### src/rtl/pll_lock_monitor_pkg.sv
// Shared types and sizing helpers for the PLL lock supervisor.
package pll_lock_monitor_pkg;

    typedef enum logic [2:0] {
        RESET_PLL,
        WAIT_LOCK,
        STABILIZE,
        LOCKED,
        FAILED
    } state_e;

    // One counter is shared by all timed states, so size it for the longest window.
    function automatic int cnt_width(input int rst_cycles, input int timeout,
                                     input int stable_cycles);
        int m;
        m = rst_cycles;
        if (timeout > m) m = timeout;
        if (stable_cycles > m) m = stable_cycles;
        return $clog2(m + 1);
    endfunction

endpackage

### src/rtl/bit_sync.sv
// Two-flop synchroniser for a single asynchronous level signal.
module bit_sync (
    input  logic clk_i,
    input  logic rst_i,
    input  logic d_i,
    output logic q_o
);

    logic meta_q;
    logic sync_q;

    always_ff @(posedge clk_i) begin
        if (rst_i) begin
            meta_q <= 1'b0;
            sync_q <= 1'b0;
        end else begin
            meta_q <= d_i;
            sync_q <= meta_q;
        end
    end

    assign q_o = sync_q;

endmodule

### src/rtl/pll_lock_monitor.sv
// PLL supervisor: pulses PLL reset, waits for lock with timeout and retries,
// and qualifies done_o only after lock has been stable for a full window.
module pll_lock_monitor
    import pll_lock_monitor_pkg::*;
#(
    parameter int RST_CYCLES    = 16,
    parameter int TIMEOUT       = 4096,
    parameter int STABLE_CYCLES = 256,
    parameter int MAX_RETRIES   = 3,
    parameter int LOSS_W        = 8
) (
    input  logic              clk_i,
    input  logic              rst_i,
    input  logic              pllLock_i,
    input  logic              retry_i,
    output logic              pllRst_o,
    output logic              done_o,
    output logic              error_o,
    output logic [LOSS_W-1:0] lossCnt_o
);

    localparam int CW = cnt_width(RST_CYCLES, TIMEOUT, STABLE_CYCLES);
    localparam int RW = (MAX_RETRIES < 2) ? 1 : $clog2(MAX_RETRIES + 1);

    localparam logic [CW-1:0] RST_LAST    = CW'(RST_CYCLES - 1);
    localparam logic [CW-1:0] TO_LAST     = CW'(TIMEOUT - 1);
    localparam logic [CW-1:0] STABLE_LAST = CW'(STABLE_CYCLES - 1);
    localparam logic [RW-1:0] RET_MAX     = RW'(MAX_RETRIES);

    logic lock_s;

    bit_sync u_lock_sync (
        .clk_i (clk_i),
        .rst_i (rst_i),
        .d_i   (pllLock_i),
        .q_o   (lock_s)
    );

    state_e            state_q,   state_d;
    logic [CW-1:0]     cnt_q,     cnt_d;
    logic [RW-1:0]     retries_q, retries_d;
    logic [LOSS_W-1:0] loss_q,    loss_d;
    logic              pll_rst_q, pll_rst_d;
    logic              done_q,    done_d;
    logic              error_q,   error_d;

    always_comb begin
        state_d   = state_q;
        cnt_d     = cnt_q;
        retries_d = retries_q;
        loss_d    = loss_q;
        unique case (state_q)
            RESET_PLL: begin
                if (cnt_q == RST_LAST) begin
                    state_d = WAIT_LOCK;
                    cnt_d   = '0;
                end else begin
                    cnt_d = cnt_q + 1'b1;
                end
            end
            WAIT_LOCK: begin
                // A lock seen on the last timeout cycle still wins.
                if (lock_s) begin
                    state_d = STABILIZE;
                    cnt_d   = '0;
                end else if (cnt_q == TO_LAST) begin
                    if (retries_q == RET_MAX) begin
                        state_d = FAILED;
                    end else begin
                        retries_d = retries_q + 1'b1;
                        state_d   = RESET_PLL;
                        cnt_d     = '0;
                    end
                end else begin
                    cnt_d = cnt_q + 1'b1;
                end
            end
            STABILIZE: begin
                if (!lock_s) begin
                    state_d = WAIT_LOCK;
                    cnt_d   = '0;
                end else if (cnt_q == STABLE_LAST) begin
                    state_d   = LOCKED;
                    retries_d = '0;
                end else begin
                    cnt_d = cnt_q + 1'b1;
                end
            end
            LOCKED: begin
                if (!lock_s) begin
                    state_d = RESET_PLL;
                    cnt_d   = '0;
                    if (loss_q != '1) loss_d = loss_q + 1'b1;
                end
            end
            FAILED: begin
                if (retry_i) begin
                    state_d   = RESET_PLL;
                    cnt_d     = '0;
                    retries_d = '0;
                end
            end
            default: begin
                state_d = RESET_PLL;
                cnt_d   = '0;
            end
        endcase

        // Outputs follow the next state so they change on the same edge as it.
        pll_rst_d = (state_d == RESET_PLL) || (state_d == FAILED);
        done_d    = (state_d == LOCKED);
        error_d   = (state_d == FAILED);
    end

    always_ff @(posedge clk_i) begin
        if (rst_i) begin
            state_q   <= RESET_PLL;
            cnt_q     <= '0;
            retries_q <= '0;
            loss_q    <= '0;
            pll_rst_q <= 1'b1;
            done_q    <= 1'b0;
            error_q   <= 1'b0;
        end else begin
            state_q   <= state_d;
            cnt_q     <= cnt_d;
            retries_q <= retries_d;
            loss_q    <= loss_d;
            pll_rst_q <= pll_rst_d;
            done_q    <= done_d;
            error_q   <= error_d;
        end
    end

    assign pllRst_o  = pll_rst_q;
    assign done_o    = done_q;
    assign error_o   = error_q;
    assign lossCnt_o = loss_q;

endmodule
### config.mk
export PLATFORM = asap7
export DESIGN_NAME = pll_lock_monitor
export DESIGN_NICKNAME = d
export VERILOG_FILES = /design/src/rtl/pll_lock_monitor_pkg.sv /design/src/rtl/bit_sync.sv /design/src/rtl/pll_lock_monitor.sv
export SDC_FILE = /design/constraint.sdc
export NUM_CORES = 1
export LEC_CHECK = 0
export BUFFER_PORTS_ARGS = -buffer_cell BUFx2_ASAP7_75t_R
export CORE_MARGIN = 3
export CORE_UTILIZATION = 50
export CORNER = BC
export DETAILED_ROUTE_END_ITERATION = 12
export GPL_ROUTABILITY_DRIVEN = 0
export HOLD_SLACK_MARGIN = 12.0
export PLACE_DENSITY = 0.78
export SLEW_MARGIN = 5
export SYNTH_ARGS = -nofsm -noshare
export SYNTH_HDL_FRONTEND = slang
export SYNTH_HIERARCHICAL = 1
export SYNTH_MINIMUM_KEEP_SIZE = 0
export SYNTH_SLANG_ARGS = --single-unit
### constraint.sdc
# times in ps, capacitances in fF
create_clock -name clk_i -period 200 [get_ports clk_i]
set_input_delay 40 -clock clk_i [delete_from_list [all_inputs] [get_ports clk_i]]
set_output_delay 40 -clock clk_i [all_outputs]
set_load 1 [all_outputs]
Yosys cells after proc, flatten, opt, wreduce, memory -nomap -nowiden

Cells that the tools add are included.
W data, S select, Z words.

Mux-type cells: 25
Add/subtract/negate cells: 3
Reductions and logical operators: 7
Eq/ne operators: 20
Bitwise logic cells: 1

Operators with widths:

| cell                    | count |
|---|---|
| $mux W13                | 8 |
| $pmux W13 S5            | 1 |
| $mux W3                 | 8 |
| $pmux W3 S5             | 1 |
| $add A13 B1 Y13 const B | 1 |
| $eq A13 B12 Y1 const B  | 1 |
| $eq A13 B4 Y1 const B   | 1 |
| $eq A13 B8 Y1 const B   | 1 |
| $mux W2                 | 6 |
| $ne A2 B2 Y1 const B    | 6 |
| $eq A3 B2 Y1 const B    | 3 |
| $add A8 B1 Y8 const B   | 1 |
| $ne A8 B8 Y1 const B    | 1 |
| $reduce_and A7 Y1       | 1 |
| $eq A3 B3 Y1 const B    | 2 |
| $logic_not A3 Y1        | 2 |
| $pmux W2 S3             | 1 |
| $ne A4 B3 Y1 const B    | 1 |
| $reduce_and A4 Y1       | 1 |
| $eq A3 B1 Y1 const B    | 1 |
| $ne A3 B3 Y1 const B    | 1 |
| $reduce_and A3 Y1       | 1 |
| $reduce_bool A3 Y1      | 1 |
| $add A2 B1 Y2 const B   | 1 |
| 4 further kinds         | 4 |

Register bits after elaboration: 31
Output and inout bits: 11

Depth between registers and ports, before layout

Gate-level depths: netlist of the first run.

Depth in word-level cells: 7
Mapped depth: 9

By module

The synthesis of the first run kept the hierarchy.

Modules (own cells, without submodules):

| module           | area each (um^2) | cells each | times used | sequential area each (um^2) |
|---|---|---|---|---|
| pll_lock_monitor | 23.853           | 201        | 1          | 8.165 |
| bit_sync         | 0.919            | 6          | 1          | 0.583 |

Least setup slack after synthesis of the first run

No wires, ideal clock.

Path kind: reg-to-reg
Start point: register cnt_q[0]
End point: register cnt_q[6]
Data arrival time: 223.2 ps
Slack: -30.2 ps
Required time: 192.9 ps
Clock period less this slack: 230.2 ps
Cell stages (with the launch flop): 10
Path buffers: 3
Path through: DFFHQNx1 > BUFx6f > OR4x1 > BUFx6f > OR5x1 > AO21x1 > OA21x2 > BUFx6f > AO32x1 > AO21x2

Longest elaborated chain between the ends: 4
Elaborated cells between the ends (all ways): 13
Classes of those cells: 1 x add/sub; 5 x eq/ne; 6 x mux; 1 x reduce/logical

RTL lines:

| what                                              | RTL line                                       | text |
|---|---|---|
| start, declared                                   | pll_lock_monitor.sv:40                         | `logic [CW-1:0] cnt_q, cnt_d;` |
| start signal, assigned                            | pll_lock_monitor.sv:126                        | `cnt_q <= cnt_d;` |
| $add A13 B1 Y13 or $eq A13 B12 Y1 (tied branches) | --                                             |  |
| $mux W13, on equally long branches                | pll_lock_monitor.sv:82, pll_lock_monitor.sv:66 |  |
| $mux W13, on equally long branches                | pll_lock_monitor.sv:79, pll_lock_monitor.sv:63 |  |
| $pmux W13 S5                                      | pll_lock_monitor.sv:52                         | `unique case (state_q)` |

Parallel ways exist; a longest one is shown, timed or not. The select of a mux whose other input is x is not followed.
A chain may end at the register's enable or synchronous reset.

Worst setup path in the final report of the first run

Start point: register cnt_q[2]
End point: register cnt_q[6]

The elaborated chain is that of the path after synthesis.

==> results of run 1 <==
-- cell families (layout without fill, tap and decap cells) --
group,after synthesis,count (layout),share of synthesized area [%]
compound gates,46,47,21.31
xor+xnor,1,1,0.6474
buf+inv,47,99,10.42
flops,30,30,35.31
simple gates,83,83,32.31
-- timing repair --
action / 4_1_cts / 5_1_grt
setup endpoints to repair: 14 / 15
hold buffers: 0 / 1
setup buffers: 8 / 1
endpoints found under the hold margin: 0 / 1
resized for setup: 1 / 6
gates cloned: 1 / 0
pin swaps: 7 / 13
-- flip-flops by register name, summed over array words and instances, names as in the netlist --
name,count
cnt_q,13
lossCnt_o,8
state_q,3
retries_q,2
done_o,1
pllRst_o,1
u_lock_sync/meta_q,1
u_lock_sync/q_o,1
-- metrics by stage --
stage / setup TNS [ps] / utilization [%]
4_1_cts: -10.54 / 65.05
5_1_grt: -84.64 / 65.58
3_5_place_dp: -294.9 / 61.55
3_3_place_gp: -255.8 / 61.55
6_report: -30.18 / 65.58
2_1_floorplan: -343.2 / -
-- path summary, 6_finish.rpt --
kind	depth (start not counted)	to	slack [ps]	startpoint
worst max-delay path	6	cnt_q[6]	-4	cnt_q[2]
worst min-delay path	3	u_lock_sync/meta_q	25	pllLock_i
worst max register to register	6	cnt_q[6]	-4	cnt_q[2]
worst min register to register	1	u_lock_sync/q_o	34	u_lock_sync/meta_q
-- worst min-delay path, stage by stage --
cell,delay [ps]
BUFx2,10
BUFx2,13
AND2x4,13
-- cells in the mapped netlist --
library cell and instances:
OA211x2 2, AND4x1 7, OR2x4 1, AND2x4 1, AO22x1 15, AOI21x1 3
OR4x1 4, NOR2x1 17, NOR3x1 1, AO21x1 10, OR3x4 2, AOI221x1 1
AO22x2 2, AO32x1 1, INVx1 36, NAND2x1 11, DFFHQNx1 30, AND3x1 10
NAND3x1 1, BUFx6f 3, OR5x1 4, OAI21x1 1, OR4x2 2, BUFx2 7
AND2x2 1, OA21x2 10, AND4x2 2, AO21x2 1, OR2x2 8, AND5x1 1
XOR2x2 1, OR3x1 10, INVx2 1
-- cells in the final DEF, fill, tap and decap left out --
cell / synthesis / final
AOI21x1: 3 / 3
OA21x2: 10 / 11
DFFHQNx1: 30 / 29
INVx1: 36 / 34
AO32x1: 1 / 1
AND2x4: 1 / 2
OR2x2: 8 / 8
NAND2x1: 11 / 11
BUFx2: 7 / 21
NOR2x1: 17 / 17
OR3x4: 2 / 2
AO21x1: 10 / 10
BUFx12: 0 / 1
OR5x1: 4 / 4
AND3x1: 10 / 10
XOR2x2: 1 / 1
BUFx3: 0 / 39
OA211x2: 2 / 2
AO21x2: 1 / 1
NAND3x1: 1 / 1
AND5x1: 1 / 1
AO22x1: 15 / 11
AND4x2: 2 / 2
INVx2: 1 / 3
AOI221x1: 1 / 1
OAI21x1: 1 / 1
BUFx4f: 0 / 1
DFFHQNx2: 0 / 1
OR2x4: 1 / 1
OR3x1: 10 / 10
NOR3x1: 1 / 1
AO22x2: 2 / 6
AND4x1: 7 / 7
OR4x2: 2 / 2
OR4x1: 4 / 4
-- layer usage --
metal	wire length, µm	share of wire (%)
M7	0	0
M4	43	8.9
M5	17	3.5
M6	0	0
M3	234	49
M2	187	39
-- area by class of cell --
class | instances | area (µm²)
fillers | 257 | 16.18
multi-input cells | 131 | 13.66
flip-flops and latches | 30 | 8.763
repair buffers | 54 | 4.505
inverters | 37 | 1.662
well taps | 50 | 1.458
clock buffers | 8 | 0.7873
-- power by group --
group	leakage, nW	internal, W	total, W	switching (W)
sequential	4.94	0.000227	0.000229	0.00000143
clock	0.576	0.0000855	0.000165	0.0000792
combinational	17.3	0.0000124	0.0000274	0.0000149
total	22.8	0.000325	0.000421	0.0000955
==> results.tsv, run 1 <==
metric	value	unit
Placement Setup Slack	-25.76	ps
syn nets	211	
clk sinks	30	
CP Cell Sequence	OR4x1 > OR5x1 > AO21x1 > OA21x2 > AO32x1 > AO21x2	
DP HPWL	341.6	µm
Final Skew	3.232	ps
largest net degree at the start of global routing	19	
WS Path Type	reg2reg	
Worst-path clk slew	22	ps
HP Class	in2reg	
I/O pin total	15	
grt M2 use	7.692	%
Port Buffers	14	
DR pass1 iterations	2	
Fin Hold WS	25.11	ps
Crit. End Element	flop	
layout cell share with drive strength beyond 1	40.00	%
total CTS buffers	5	
M4 usage	1.042	%
library cells used by synthesis	33	
Synth Warn #	33	
outcome	finished with violations	
Worst VDD drop	3.837	mV
Nets	263	
Cells after DPL	291	
clock root cell	BUFx2	
initial drt markers	48	
Critical Path Source Type	flop	
CP arrival	243	ps
Slew @ Worst Pin	51.34	ps
global-route wire length before repair	771	µm
All-Layer GR Usage	3.500	%
failing checks	negative setup slack	
critical path's top delay family	compound AO/OA/AOI/OAI gates	
via/cell ratio	6.235	
Final Hold Fails	0	
Slew Viols, Final	0	
H-tree depth	2	
Routed WL per cell	1.552	µm
Setup violations, final	13	
synthesized area	24.77	µm²
slew margin rel.	83.96	%
core area	47.02	µm²
Worst Setup Slack, final	-4.184	ps
number of buffer and inverter stages on the critical path	0	
Post-DP Area	28.94	µm²
Post-DRT Antenna Nets	0	
Synth area leader	DFFHQNx1	
Die H	13.04	µm
via count	1933	
Non-Filler Instances	310	
Seq cells post-synth	30	
most used routing layer	M2	
Required @ worst endpoint	239	ps
die area	170.0	µm²
slowest stage delay, CP	43	ps
crit-path max FO	8	
Synth top area share	35.31	%
# rows	25	
post-layout instance area	30.84	µm²
min Tclk post-route	204.2	ps
gr ovfl total	0	
Final Power	0.0004206	W
power per cell area	13640	nW/µm²
M3 usage	6.800	%
Die X	13.04	µm
number of global-route vias before repair	1689	
Tcrit/Tclk final	102.1	%
n_diodes	0	
RSZ-0062 raised after global routing	yes	
Area Overhead vs Synth	24.49	%
Worst-Skew Late Latency	37	ps
Clock Path Buffers	2	
synth top area cells	DFFHQNx1 35%, AO22x1 7.9%, INVx1 6.4%	
WL final	481	µm
syn_area_per_cell	0.1197	µm²
critical path's slowest cell	DFFHQNx1	
Post-Syn Instances	207	
Static Leak	22.78	nW
Max Fclk	4898	MHz
DRC violations left	0	
Initial Utilization	52.68	%
sequential element share of the synthesized area	35.31	%
Max Cap Viol	0	
CTS tree	built	
No activity file was read; power rests on OpenSTA's default activity.
==> run 2, diff against run 1 <==
==> constraint.sdc (replaced) <==
# times in ps, capacitances in fF
create_clock -name clk_i -period 200 [get_ports clk_i]
set_input_delay 20 -clock clk_i [delete_from_list [all_inputs] [get_ports clk_i]]
set_output_delay 20 -clock clk_i [all_outputs]
set_load 1 [all_outputs]
==> results.tsv, run 2 (same netlist as run 1, synthesis figures left out) <==
metric	value	unit
CP arrival	233	ps
CP Cell Sequence	OR4x2 > OR4x2 > OR3x1 > AOI221x1 > AND4x1 > OA21x2	
Slew @ Worst Pin	51.63	ps
Tcrit/Tclk final	102.2	%
crit-path max FO	5	
outcome	finished with violations	
Nets	265	
M2 WL	189	µm
Die H	13.04	µm
M4 wire len	40	µm
n_diodes	0	
failing checks	negative setup slack	
P_sw	0.00009572	W
number of flip-flops under the largest register name	13	
I/O pin total	15	
Max Fclk	4894	MHz
Area Overhead vs Synth	25.08	%
DRC violations left	0	
largest net degree at the start of global routing	19	
Final Hold Fails	0	
Cells after DPL	291	
via count	1938	
critical path's top delay family	simple AND/OR/NAND/NOR gates	
min Tclk post-route	204.3	ps
DP HPWL	341.6	µm
Required @ worst endpoint	229	ps
Port Buffers	14	
layout filler cell count	255	
clock root cell	BUFx2	
Slew Viols, Final	0	
Clock Path Buffers	2	
Setup violations, final	13	
# rows	25	
Worst R2R End	retries_q[1]	
Crit. End Element	flop	
Initial Utilization	52.68	%
Cell Int Power	0.0003257	W
number of buffer and inverter stages on the critical path	0	
Max Cap Viol	0	
number of global-route vias before repair	1701	
most frequent cell on the critical path	OR4x2	
clock share of power	39.1	%
Routed WL per cell	1.554	µm
Non-Filler Instances	312	
H-tree depth	2	
M3 usage	6.908	%
most used routing layer	M2	
clk sinks	30	
Post-DRT Antenna Nets	0	
hold path endpoint	u_lock_sync/meta_q	
RSZ-0062 raised after global routing	yes	
DR pass1 iterations	2	
via/cell ratio	6.212	
CTS tree	built	
Final Skew	3.256	ps
grt M2 use	7.692	%
Critical Path Source Type	flop	
All-Layer GR Usage	3.524	%
critical path's slowest cell	DFFHQNx1	
power per cell area	13600	nW/µm²
WS Path Type	reg2reg	
Reg2Reg Depth	6	
Placement Setup Slack	-25.76	ps
gr ovfl total	0	
total CTS buffers	5	
hold path cells	4	
HP Class	in2reg	
hold_sp	pllLock_i	
die area	170.0	µm²
Flop pwr share	54.2	%
slowest stage delay, CP	43	ps
switching part of the total	22.71	%
WL final	485	µm
Detail Route M3 WL	237	µm
Die X	13.04	µm
initial drt markers	47	
commonest non-fill, non-tap cell in the layout	BUFx3	
FF-to-FF setup slack	-4	ps
Static Leak	22.86	nW
Worst VDD drop	3.836	mV
global-route wire length before repair	776	µm
part of the power in combinational logic	6.7	%
Worst-Skew Late Latency	37	ps
Reg2Reg Launch Point	cnt_q[5]	
M4 usage	1.042	%
Worst-path clk slew	22	ps
layout cell share with drive strength beyond 1	40.46	%
core area	47.02	µm²
slew margin rel.	83.87	%
Worst Setup Slack, final	-4.331	ps
commonest cells after routing, fill and taps aside	39 x BUFx3, 34 x INVx1, 29 x DFFHQNx1	
Reg with most FFs	cnt_q	
## run 2: power groups by stage
stage / Clock (W) / Sequential [W] / Combinational, W
after floorplan: 0 / 0.000238 / 0.0000198
after global placement: 0 / 0.000238 / 0.0000246
after detailed placement: 0 / 0.000238 / 0.0000246
after CTS: 0.000167 / 0.000228 / 0.0000271
after global routing: 0.000176 / 0.000229 / 0.0000293
final: 0.000165 / 0.000229 / 0.0000282
## run 2: timing repair
item,CTS,global route
setup endpoints to repair,14,15
gates cloned,1,0
hold buffers,3,0
resized for setup,1,6
endpoints found under the hold margin,3,0
setup buffers,8,1
pin swaps,7,13
## run 2: worst max-delay path by stage
stage | end | start | depth (start not counted)
after CTS | cnt_q[7] | cnt_q[2] | 6
final | retries_q[1] | cnt_q[5] | 6
after global routing | retries_q[1] | cnt_q[2] | 6
after floorplan | cnt_q[6] | cnt_q[0] | 9
after global placement | cnt_q[7] | cnt_q[6] | 6
after detailed placement | cnt_q[2] | cnt_q[6] | 6
## run 2: tightest hold or removal path, stage by stage
cell,delay [ps]
BUFx2,11
BUFx2,12
BUFx2,13
AND2x4,13
## run 2: stage by stage
| step | hold WS [ps] | TNS, ps | instance area [µm²] | util (%) | total power (W) |
|---|---|---|---|---|---|
| after floorplan | 15.21 | -343.2 | 24.80 | - | 0.0002582 |
| after global placement | 33.23 | -255.8 | 28.94 | 61.55 | 0.0002622 |
| after detailed placement | 33.44 | -294.9 | 28.94 | 61.55 | 0.0002622 |
| after CTS | 15.81 | -10.54 | 30.81 | 65.52 | 0.0004224 |
| after global routing | 15.67 | -84.64 | 30.98 | 65.89 | 0.0004338 |
| final | 17.70 | -32.10 | 30.98 | 65.89 | 0.0004215 |
## run 2: area by class of cell
class / count / area [µm²] / area share [%]
Clock buffer: 8 / 0.7873 / 2.541
Inverter: 37 / 1.662 / 5.365
Multi-Input combinational cell: 131 / 13.66 / 44.09
Sequential cell: 30 / 8.763 / 28.28
Tap cell: 50 / 1.458 / 4.706
Timing Repair Buffer: 56 / 4.651 / 15.01
## run 2: metal layers
metal	vias to the layer above	share of wire, %
M5	0	3.5
M6	0	0
M1	821	-
M7	-	0
M2	1016	39
M3	84	49
M4	17	8.2
==> run 3, diff against run 2 <==
--- a/config.mk
+++ b/config.mk
@@ -9,6 +9,7 @@
 export CORE_MARGIN = 3
 export CORE_UTILIZATION = 50
 export CORNER = BC
+export CTS_BUF_LIST = BUFx8_ASAP7_75t_R BUFx16f_ASAP7_75t_R
 export DETAILED_ROUTE_END_ITERATION = 12
 export GPL_ROUTABILITY_DRIVEN = 0
 export HOLD_SLACK_MARGIN = 12.0
==> results.tsv, run 3 (same netlist as run 1, synthesis figures left out) <==
metric	value	unit
P_sw	0.00009938	W
Layout Utilization	66.17	%
Cells after DPL	291	
Post-DRT Antenna Nets	0	
Placement Setup Slack	-25.76	ps
crit-path max FO	8	
FF-to-FF setup slack	-4	ps
global-route wire length before repair	754	µm
clock root cell	BUFx8	
Max Cap Viol	0	
via/cell ratio	6.203	
Crit. End Element	flop	
Setup violations, final	10	
post-layout instance area	31.11	µm²
Routed WL per cell	1.510	µm
slowest stage delay, CP	37	ps
Nets	263	
Detail Route M3 WL	221	µm
Final Power	0.0004791	W
Worst VDD drop	3.282	mV
CP Cell Sequence	OR4x1 > OR5x1 > AO21x1 > OA21x2 > AO32x1 > AO21x2	
Clock Path Buffers	2	
layout cell share with drive strength beyond 1	37.69	%
commonest non-fill, non-tap cell in the layout	BUFx3	
slew margin rel.	84.10	%
Static Leak	22.88	nW
HP Class	in2reg	
commonest cells after routing, fill and taps aside	38 x BUFx3, 36 x INVx1, 29 x DFFHQNx1	
critical path's slowest cell	DFFHQNx1	
# rows	25	
Die H	13.04	µm
Final Skew	1.832	ps
total CTS buffers	5	
M2 WL	185	µm
clock share of power	46.2	%
Worst-path clk slew	11	ps
Slew Viols, Final	0	
Critical Path Source Type	flop	
power per cell area	15400	nW/µm²
Flop pwr share	48.2	%
Slew @ Worst Pin	50.88	ps
Tcrit/Tclk final	102.2	%
clk sinks	30	
die area	170.0	µm²
Worst Setup Slack, final	-4.411	ps
H-tree depth	2	
gr ovfl total	0	
outcome	finished with violations	
Area Overhead vs Synth	25.61	%
WL final	468	µm
number of global-route vias before repair	1662	
DR pass1 iterations	2	
Non-Filler Instances	310	
critical path's top delay family	compound AO/OA/AOI/OAI gates	
DP HPWL	341.6	µm
RSZ-0062 raised after global routing	yes	
Cell Int Power	0.0003797	W
DRC violations left	0	
Required @ worst endpoint	232	ps
Post-DP Area	28.94	µm²
number of flip-flops under the largest register name	13	
CTS tree	built	
initial drt markers	55	
core area	47.02	µm²
min Tclk post-route	204.4	ps
Worst-Skew Late Latency	36	ps
WS Path Type	reg2reg	
Reg with most FFs	cnt_q	
Die X	13.04	µm
Final Hold Fails	0	
M4 wire len	43	µm
Port Buffers	14	
Initial Utilization	52.68	%
via count	1923	
number of buffer and inverter stages on the critical path	0	
part of the power in combinational logic	5.6	%
Max Fclk	4892	MHz
switching part of the total	20.74	%
failing checks	negative setup slack	
CP arrival	237	ps
n_diodes	0	
largest net degree at the start of global routing	19	
All-Layer GR Usage	3.455	%
I/O pin total	15	
-- run 3: changes by cell type in the layout (fill, tap and decap cells not counted) --
cell | before | now
BUFx3 | 39 | 38
BUFx4f | 1 | 0
BUFx8 | 0 | 6
INVx1 | 34 | 36
AO22x1 | 11 | 15
AO22x2 | 6 | 2
BUFx12 | 1 | 0
BUFx2 | 23 | 16
-- run 3: timing repair --
item	CTS	global route
endpoints found under the setup margin	14	15
hold endpoints to repair	1	0
pin swaps	7	7
hold buffers	2	0
setup buffers	7	1
cloned	1	0
resized for setup	1	1
-- run 3: cell type report --
cell class / count / area, µm²
clock buffer: 6 / 1.050
clock inverter: 2 / 0.1021
fill: 264 / 15.91
inverter: 37 / 1.648
multi-input combinational: 131 / 13.60
sequential: 30 / 8.763
tap: 50 / 1.458
timing repair buffer: 54 / 4.491
-- run 3: power groups by stage --
stage               Sequential, W  Clock, W  Combinational, W
global placement         0.000238         0         0.0000246
global route             0.000231  0.000234         0.0000278
CTS                      0.000231  0.000224         0.0000266
detailed placement       0.000238         0         0.0000246
finish                   0.000231  0.000221         0.0000267
floorplan                0.000238         0         0.0000198
-- run 3: tightest hold or removal path, delay by kind of cell --
kind,cells,cell delay (ps)
buffers and inverters,2,31
AND/OR/NAND/NOR,1,9
-- run 3: through the flow --
step	setup TNS, ps	hold WS [ps]
after floorplan	-343.2	15.21
after global placement	-255.8	33.23
after detailed placement	-294.9	33.44
after CTS	-9.444	14.12
after global routing	-74.05	14.56
final	-18.17	15.16
-- run 3: path summary, 6_finish.rpt --
| kind | from | endpoint | cells past startpoint |
|---|---|---|---|
| setup / recovery | cnt_q[3] | cnt_q[6] | 6 |
| hold / removal | rst_i | u_lock_sync/q_o | 3 |
| setup reg to reg | cnt_q[3] | cnt_q[6] | 6 |
| hold reg to reg | u_lock_sync/meta_q | u_lock_sync/q_o | 1 |
-- run 3: metal layers --
| layer | global-route usage [%] | part of all wire, % | up-vias |
|---|---|---|---|
| M1 | - | - | 817 |
| M2 | 7.488 | 40 | 1005 |
| M3 | 6.530 | 47 | 85 |
| M4 | 1.160 | 9.2 | 16 |
| M5 | 1.614 | 3.8 | 0 |
| M6 | 0 | 0 | 0 |
| M7 | 0 | 0 | - |
